`config.mk`:
```
export PLATFORM = ihp-sg13g2
export DESIGN_NAME = isr_sequencer
export DESIGN_NICKNAME = d
export VERILOG_FILES = /design/src/rtl/isr_pkg.sv /design/src/rtl/isr_stack.sv /design/src/rtl/isr_sequencer.sv
export SDC_FILE = /design/constraint.sdc
export NUM_CORES = 1
export LEC_CHECK = 0
export BUFFER_PORTS_ARGS = -buffer_cell sg13g2_buf_4
export CAP_MARGIN = 20
export CORE_MARGIN = 20
export CORE_UTILIZATION = 43
export DETAILED_ROUTE_END_ITERATION = 8
export PLACE_DENSITY_LB_ADDON = 0.08
export SYNTH_ARGS = -nofsm -noshare
export SYNTH_HDL_FRONTEND = slang
export SYNTH_SLANG_ARGS = --single-unit
```
`constraint.sdc`:
```
create_clock -name clk -period 1.1 [get_ports clk]
set_input_delay 0.055 -clock clk [delete_from_list [all_inputs] [get_ports clk]]
set_output_delay 0.055 -clock clk [all_outputs]
set_load 0.01 [all_outputs]
```
`src/rtl/isr_pkg.sv`:
```
// rtl/isr_pkg.sv - shared types and constants for the interrupt entry/return sequencer
package isr_pkg;

  typedef enum logic [2:0] {
    IDLE,
    SAVE,
    JUMP,
    SERVICE,
    RETURN
  } isr_state_t;

  localparam int         ISR_DEPTH_MAX = 4;
  localparam logic [7:0] RESET_PC      = 8'h00;

endpackage

```
`src/rtl/isr_stack.sv`:
```
// rtl/isr_stack.sv - saved-PC LIFO; entry 0 is always the top, entries shift on push/pop
module isr_stack #(
  parameter int W     = 8,
  parameter int DEPTH = 4,
  parameter int CW    = $clog2(DEPTH + 1)
) (
  input  logic          clk,
  input  logic          clr,
  input  logic          push,
  input  logic          pop,
  input  logic [W-1:0]  din,
  output logic [W-1:0]  top,
  output logic [CW-1:0] depth,
  output logic          full,
  output logic          empty
);

  logic [W-1:0]  mem [DEPTH];
  logic [CW-1:0] count;

  assign top   = mem[0];
  assign depth = count;
  assign full  = (count == CW'(DEPTH));
  assign empty = (count == '0);

  // Push at full and pop at empty are silently dropped.
  always_ff @(posedge clk) begin
    if (clr) begin
      for (int i = 0; i < DEPTH; i++) mem[i] <= '0;
      count <= '0;
    end else if (push && !full) begin
      mem[0] <= din;
      for (int i = 1; i < DEPTH; i++) mem[i] <= mem[i-1];
      count <= count + CW'(1);
    end else if (pop && !empty) begin
      for (int i = 0; i < DEPTH - 1; i++) mem[i] <= mem[i+1];
      mem[DEPTH-1] <= '0;
      count <= count - CW'(1);
    end
  end

endmodule

```
`src/rtl/isr_sequencer.sv`:
```
// rtl/isr_sequencer.sv - interrupt entry/return FSM; nested interrupts when ISR_NEST_EN is defined
module isr_sequencer
  import isr_pkg::*;
#(
  parameter int PC_W  = 8,
  parameter int DEPTH = 4
) (
  input  logic            clk,
  input  logic            clr,
  input  logic            i_pending,
  input  logic [PC_W-1:0] vector,
  input  logic [PC_W-1:0] pc,
  input  logic            instr_done,
  input  logic            reti,
  output logic            pc_load,
  output logic [PC_W-1:0] pc_next,
  output logic            i_clr,
  output logic            int_en,
  output logic            in_isr,
  output logic [2:0]      depth
);

  localparam int NEST_D  = (DEPTH > ISR_DEPTH_MAX) ? ISR_DEPTH_MAX : DEPTH;
`ifdef ISR_NEST_EN
  localparam int STACK_D = NEST_D;
`else
  localparam int STACK_D = (NEST_D < 1) ? NEST_D : 1;
`endif
  localparam int CW = $clog2(STACK_D + 1);

  isr_state_t      state, state_nxt;
  logic [PC_W-1:0] vec_q;
  logic [PC_W-1:0] top;
  logic [CW-1:0]   stk_depth;
  logic            full, empty, push, pop;

  isr_stack #(.W(PC_W), .DEPTH(STACK_D), .CW(CW)) u_stack (
    .clk   (clk),
    .clr   (clr),
    .push  (push),
    .pop   (pop),
    .din   (pc),
    .top   (top),
    .depth (stk_depth),
    .full  (full),
    .empty (empty)
  );

  always_ff @(posedge clk) begin
    if (clr) begin
      state <= IDLE;
      vec_q <= '0;
    end else begin
      state <= state_nxt;
      if (state == SAVE) vec_q <= vector;
    end
  end

  // reti is checked before i_pending so a return always wins a shared boundary.
  always_comb begin
    state_nxt = state;
    push      = 1'b0;
    pop       = 1'b0;
    case (state)
      IDLE:    if (instr_done && i_pending) state_nxt = SAVE;
      SAVE: begin
        push      = !full;
        state_nxt = JUMP;
      end
      JUMP:    state_nxt = SERVICE;
      SERVICE: begin
        if (instr_done && reti) state_nxt = RETURN;
`ifdef ISR_NEST_EN
        else if (instr_done && i_pending && !full) state_nxt = SAVE;
`endif
      end
      RETURN: begin
        pop       = 1'b1;
        state_nxt = (stk_depth > CW'(1)) ? SERVICE : IDLE;
      end
      default: state_nxt = IDLE;
    endcase
  end

  // Outputs depend only on registered state, never directly on inputs.
  always_comb begin
    pc_load = 1'b0;
    i_clr   = 1'b0;
    pc_next = PC_W'(RESET_PC);
    int_en  = 1'b0;
    case (state)
      IDLE:    int_en = 1'b1;
      JUMP: begin
        pc_load = 1'b1;
        i_clr   = 1'b1;
        pc_next = vec_q;
      end
      RETURN: begin
        pc_load = 1'b1;
        pc_next = top;
      end
`ifdef ISR_NEST_EN
      SERVICE: int_en = !full;
`endif
      default: ;
    endcase
  end

  assign in_isr = !empty;
  assign depth  = 3'(stk_depth);

endmodule

```
Word level (Yosys, flattened, before mapping) --
Memories as Yosys holds them, arrays and structs flattened. Index checks and enable logic that the tools add are counted.
Cells by class: add/subtract/negate cells 2, equal/unequal tests 6, mux-type cells 24, reduce and logical (&&, ||, !) cells 11
Operators by type and width (count):
- 1-bit two-way mux | 18
- 8-bit two-way mux | 2
- 8-bit one-hot mux with 2 select lines | 1
- 8-bit OR reduction | 2
- 3-bit one-hot mux with 4 select lines | 1
- 3-bit by 2-bit == test with 1-bit output (second input constant) | 2
- 3-bit two-way mux | 2
- 1-bit logical AND | 4
- 2-bit != test (second input constant) | 2
- 3-bit by 1-bit == test with 1-bit output (second input constant) | 1
- 3-bit == test (second input constant) | 1
- 3-bit zero test | 1
- 2-bit AND reduction | 1
- 2-bit nonzero test | 1
- 2-bit OR reduction | 1
- 1-bit adder (second input constant) | 1
- 1-bit zero test | 1
- 1-bit subtractor (second input constant) | 1
Storage, ports and cells: flip-flop bits (word level) 12, RAM bits 8, input port bits 21, output and inout port bits 15, logic and storage cells 47, memories 1
Memory list:
- u_stack.mem | depth 1, bits a word 8, read ports 1, clocked after Yosys merged registers in 0, write ports 1, RTL line isr_stack.sv:18 | logic [W-1:0] mem [DEPTH];

Logic depth before layout (Yosys ltp) --
Gate-level depths: netlist (run 1).
depth in word-level cells 9, mapped depth 5

Modules after synthesis --
Synthesis (run 1) repeated with hierarchy kept, for this count alone.
Unflattened totals: cell total of the unflattened synthesis 135, area, all modules 2242.6 µm²
Modules (own cells, without submodules):
- isr_sequencer | instances 1, cells each 86, area each 1248.3 µm², sequential area each 538.9 µm²
- isr_stack | instances 1, cells each 49, area each 994.3 µm², sequential area each 440.9 µm²

Worst setup path before layout (run 1) --
Ideal clock, no wire load.
path type flip-flop to flip-flop, start point register state[1], end point memory u_stack.mem[0][6], setup time 0.117 ns, data arrival time 0.687 ns, required time 0.983 ns, setup slack 0.296 ns, cell stages (with the launch flop) 6, path buffers 2, path through dfrbpq_1 -> buf_8 -> nor2_2 -> buf_8 -> and4_1 -> a21o_1
On the way: longest elaborated chain between the ends 9
RTL lines:
- start, declared | RTL line isr_sequencer.sv:31 | isr_state_t state, state_nxt;
- start signal, assigned | RTL line isr_sequencer.sv:54 | state <= state_nxt;
- 3-bit by 1-bit == test with 1-bit output / 3-bit == test (equally long branches) | RTL line isr_sequencer.sv:64 | case (state)
- 1-bit two-way mux | RTL line isr_sequencer.sv:64
- 1-bit logical AND, on equally long branches | RTL line isr_stack.sv:31, isr_stack.sv:35
- 1-bit two-way mux, on equally long branches | RTL line isr_stack.sv:31, isr_stack.sv:35
- 1-bit two-way mux, on equally long branches | RTL line isr_stack.sv:28, isr_stack.sv:31
- 1-bit two-way mux, on equally long branches | RTL line isr_stack.sv:32, isr_stack.sv:28
- 8-bit OR reduction (no line) / 1-bit two-way mux (equally long branches)
- 8-bit two-way mux (no line), or another cell as far along
- 8-bit two-way mux (no line) / 1-bit two-way mux (equally long branches)
- end, declared | RTL line isr_stack.sv:18
Parallel ways exist; a longest one is shown, timed or not.

Worst setup path in the final report (run 1) --
start point register state[2], end point output int_en
On the way: longest elaborated chain between the ends 2
RTL lines:
- 3-bit zero test | RTL line isr_sequencer.sv:91 | case (state)
- 1-bit two-way mux | RTL line isr_sequencer.sv:91
- end, declared | RTL line isr_sequencer.sv:18 | output logic int_en,
No other way between the ends.

==> metrics.yaml, run 1 <==
clock-sinks: 20
numCtsBuffers: 5
final_common_cell: "buf_4"
design.core.area_sq_um: 4320
p_leak_uw: 0.118
cp.required_ns: 1.04
worstPathMaxFanout: 8
netlist_area_sq_um: 1970
ir_drop_uv: 6530
antenna_found_initial: 0
htree_levels: 2
initial_core_util: 0.457
drt-initial-drc-count: 88
synthCells: 118
ios: 36
pre_cts_slack_ns: 0.102
clk_pin_slew_ns: 0.06
path_class: "reg -> out"
worstHoldPathType: "in -> reg"
fin_crit_sh: 0.928
power_density_nw_per_um2: 581
slowest_delay_ns: 0.22
post_drt_wl_per_cell_um: 24.0
setup_viol: 0
ff2ff_setup_slack_ns: 0.15
fin_cells: 184
syn_avg_cell_area_sq_um: 16.7
row_count: 17
layout.nets: 207
grt_max_degree: 9
tightest_slew_ns: 0.164
slew_violations: 0
maxCapViolCount: 0
crit_path_start_kind: "flop"
clk_latency_ns: 0.20
fin_hold_ws_ns: 0.0318
die_y_um: 108
routabilityCongestion: 0.511
hpwl_um: 3430
outcome: "finished, final reports clean"
finalHoldViolations: 0
grtUsageTotal: 0.0545
ys_ff_latch: 20
drive_gt1_frac: 0.283
path_cells: "buf_1 > or2_1 > buf_2 > nor2_1 > buf_4"
route.detailed.drc: 0
vias_per_cell: 5.62
place_inst: 172
crit_family: "buffers and inverters"
period_needed_ns: 1.02
n_antenna_cell: 0
synth_cell_types: 23
drv_fanout: 0
cts_tree: "built"
area_growth_syn_to_layout_pct: 37.3
finalSetupTns_ns: 0
port-buffer-count: 33
die_w_um: 108
vias: 1034
taps: 0
ys_warn_count: 1
overflow: 0
cp_slowest_cell: "dfrbpq_2"
routed_wl_um: 4420
clock-root-buffer: "buf_2"
arrival_ns: 0.97
crit_path_end_kind: "primary output"
grt_pass1_vias: 1036
antenna_left: 0
ys_seq_area_frac: 0.496
relSlewSlack: 0.935
path_buf_inv: 3
grt_first_pass_wirelength_um: 6600
layout_common_cells: "34 x buf_4, 20 x tiehi, 17 x dfrbpq_1, 14 x buf_1, 13 x nor2_1"
max_freq_mhz: 980
setup_ws_ns: 0.0795
first_pass_iters: 4
final_util: 0.628
die_area_sq_um: 11600
cts_buffer_depth: 2
fin_skew_ns: 0.00946
## worst min-delay path, stage by stage
cell and delay (ns):
buf_4 0.06, nand3_1 0.04, a21oi_1 0.05
## cells by family after synthesis
| group | synth area share |
|---|---|
| buffers and inverters | 0.0846 |
| AOI/OAI and AO/OA | 0.197 |
| and+or+nand+nor | 0.214 |
| DFF | 0.496 |
| other | 0.00735 |
## path summary, 6_finish.rpt
kind	from	to	cells after the start
hold reg to reg	vec_q[6]$_SDFFE_PP0P_	vec_q[6]$_SDFFE_PP0P_	2
setup / recovery	state[2]$_SDFFE_PP0P_	int_en	5
hold / removal	vector[2]	vec_q[2]$_SDFFE_PP0P_	3
setup reg to reg	state[1]$_SDFFE_PP0P_	u_stack.mem[0][0]$_SDFFCE_PP0P_	5
## timing repair
item / 4_1_cts / 5_1_grt
setup endpoints to repair: 7 / 22
setup buffers: 0 / 6
hold endpoints to repair: 0 / 2
resized for setup: 6 / 8
hold buffers: 0 / 1
pin swaps: 0 / 1
## layout make-up
type	instances	area, sq um
Inverter	1	5.44
Tie cell	22	160
Clock buffer	5	45.4
Timing Repair Buffer	55	695
Sequential cell	20	985
Fill cell	230	1610
Multi-Input combinational cell	81	820
## state kept, by name, summed over array words and instances (netlist names)
signal and count:
state 3, u_stack.depth 1, u_stack.mem 8, vec_q 8
## stage by stage
stage,power (uW),instance area (sq um)
final,1580,2710
after CTS,1560,2620
after global placement,1310,2550
after global routing,1640,2710
after detailed placement,1320,2550
after floorplan,1220,2120
## layer usage
metal / wire length [um] / vias up / GRT usage
Metal3: 1810 / 37 / 0.0832
Metal5: 0 / - / 0
Metal2: 2410 / 451 / 0.142
Metal4: 207 / 0 / 0
Metal1: - / 546 / -
## report_power, final
part           total (uW)  switching, uW  internal [uW]
Sequential           1080           28.9           1050
Combinational         258            128            130
Clock                 240            150           90.4
Total                1580            306           1270
## synth_stat cells
| cell type | n | area, sq um |
|---|---|---|
| a21o_1 | 9 | 114 |
| a21oi_1 | 9 | 81.6 |
| a221oi_1 | 1 | 14.5 |
| a22oi_1 | 9 | 97.6 |
| and2_1 | 3 | 27.2 |
| and4_1 | 8 | 116 |
| buf_1 | 5 | 36.3 |
| buf_2 | 6 | 54.4 |
| buf_8 | 3 | 70.8 |
| dfrbpq_1 | 20 | 980 |
| inv_1 | 1 | 5.44 |
| nand2_1 | 1 | 7.26 |
| nand2b_1 | 1 | 9.07 |
| nand3_1 | 8 | 72.6 |
| nand4_1 | 1 | 10.9 |
| nor2_1 | 13 | 94.3 |
| nor2_2 | 2 | 21.8 |
| nor2b_1 | 3 | 27.2 |
| nor3_1 | 3 | 27.2 |
| o21ai_1 | 9 | 81.6 |
| or2_1 | 1 | 9.07 |
| tiehi | 1 | 7.26 |
| tielo | 1 | 7.26 |
(Power assumes the default switching activity.)
==> run 2: changes to the inputs <==
- REMOVE_ABC_BUFFERS: default -> 1
==> metrics.yaml, run 2 (synthesis gave the netlist of run 1 again) <==
outcome: "finished, final reports clean"
clk_latency_ns: 0.19
drive_gt1_frac: 0.276
crit_path_end_kind: "primary output"
setup_ws_ns: 0.0905
vias: 990
fin_cells: 181
grtUsageTotal: 0.0553
die_area_sq_um: 11600
top_regs: "u_stack.mem (8), vec_q (8), state (3)"
slew_violations: 0
finalHoldViolations: 0
setup_viol: 0
fill_cells: 228
layout.nets: 204
rsz0062_at_grt: "no"
layout_common_cells: "34 x buf_4, 20 x tiehi, 18 x dfrbpq_1, 13 x nor2_1, 12 x buf_1"
routabilityCongestion: 0.513
ir_drop_uv: 5740
n_antenna_cell: 0
crit_path_start_kind: "flop"
clk_pin_slew_ns: 0.06
pre_cts_slack_ns: 0.150
taps: 0
hpwl_um: 3420
row_count: 17
period_needed_ns: 1.01
finalPower_uw: 1570
vias_per_cell: 5.47
initial_core_util: 0.457
wl_metal4_um: 104
grt_first_pass_wirelength_um: 6610
die_w_um: 108
design.core.area_sq_um: 4320
drv_fanout: 0
route.detailed.drc: 0
die_y_um: 108
wl_metal3_um: 1740
fin_hold_ws_ns: 0.0292
htree_levels: 2
clock-sinks: 20
max_freq_mhz: 991
cts_tree: "built"
grt_max_degree: 9
drt-initial-drc-count: 78
power_density_nw_per_um2: 588
worstPathMaxFanout: 8
tightest_slew_ns: 0.188
arrival_ns: 0.95
worstHoldPathType: "in -> reg"
wl_metal2_um: 2460
cp.required_ns: 1.04
fin_skew_ns: 0.00352
routed_wl_um: 4310
post_drt_wl_per_cell_um: 23.8
place_inst: 174
overflow: 0
ios: 36
first_pass_iters: 4
final_common_cell: "buf_4"
maxCapViolCount: 0
grt_pass1_vias: 1057
antenna_left: 0
numCtsBuffers: 5
fin_crit_sh: 0.918
area_growth_syn_to_layout_pct: 35.3
port-buffer-count: 33
relSlewSlack: 0.925
path_class: "reg -> out"
clock-root-buffer: "buf_2"
cts_buffer_depth: 2
antenna_found_initial: 0
p_leak_uw: 0.119
[run 2: changes by cell type in the layout (fill, tap and decap cells not counted)]
cell / previous run / this run
dfrbpq_1: 17 / 18
buf_8: 2 / 1
dfrbpq_2: 3 / 2
buf_1: 14 / 12
[run 2: report_power, final]
| group | total, uW | switching (uW) | internal (uW) |
|---|---|---|---|
| combinational | 256 | 129 | 127 |
| sequential | 1070 | 24.6 | 1050 |
| clock | 242 | 151 | 90.5 |
[run 2: per-layer routing]
metal   part of all wire  vias to the layer above  track usage
Metal4             0.024                        0            0
Metal2              0.57                      425        0.147
Metal1                 -                      539            -
Metal5                 0                        -            0
Metal3              0.41                       26       0.0823
[run 2: worst paths after layout]
check	startpoint	end	slack [ns]	cells past startpoint
setup / recovery	state[0]$_SDFFE_PP0P_	i_clr	0.09	5
hold / removal	vector[5]	vec_q[5]$_SDFFE_PP0P_	0.03	3
setup reg to reg	u_stack.depth$_SDFFE_PP0P_	u_stack.mem[0][4]$_SDFFCE_PP0P_	0.16	4
hold reg to reg	vec_q[1]$_SDFFE_PP0P_	vec_q[1]$_SDFFE_PP0P_	0.31	2
[run 2: cell type report]
| cell class | count | area, sq um | share of cell area |
|---|---|---|---|
| flip-flops and latches | 20 | 983 | 0.368 |
| multi-input cells | 81 | 820 | 0.307 |
| repair buffers | 52 | 657 | 0.246 |
| clock buffers | 5 | 45.4 | 0.0170 |
| tie cells | 22 | 160 | 0.0598 |
| inverters | 1 | 5.44 | 0.00204 |
[run 2: repair_timing]
| item | in CTS | in global routing |
|---|---|---|
| hold endpoints to repair | 0 | 1 |
| setup buffers | 0 | 1 |
| endpoints found under the setup margin | 6 | 11 |
| cloned | 0 | 0 |
| gates resized for setup | 2 | 8 |
| hold buffers | 0 | 1 |
[run 2: per-stage QoR]
stage           util  area [sq um]  setup TNS, ns
2_1_floorplan      -          1960         -0.202
6_report       0.618          2670              0
4_1_cts        0.607          2620              0
3_5_place_dp   0.595          2570              0
5_1_grt        0.618          2670              0
3_3_place_gp   0.595          2570              0
[run 2: critical path, cell delays in order, from the launching register on]
cell      delay [ns]
dfrbpq_1        0.21
buf_2           0.13
inv_1           0.10
buf_4           0.14
and2_1          0.09
buf_4           0.09
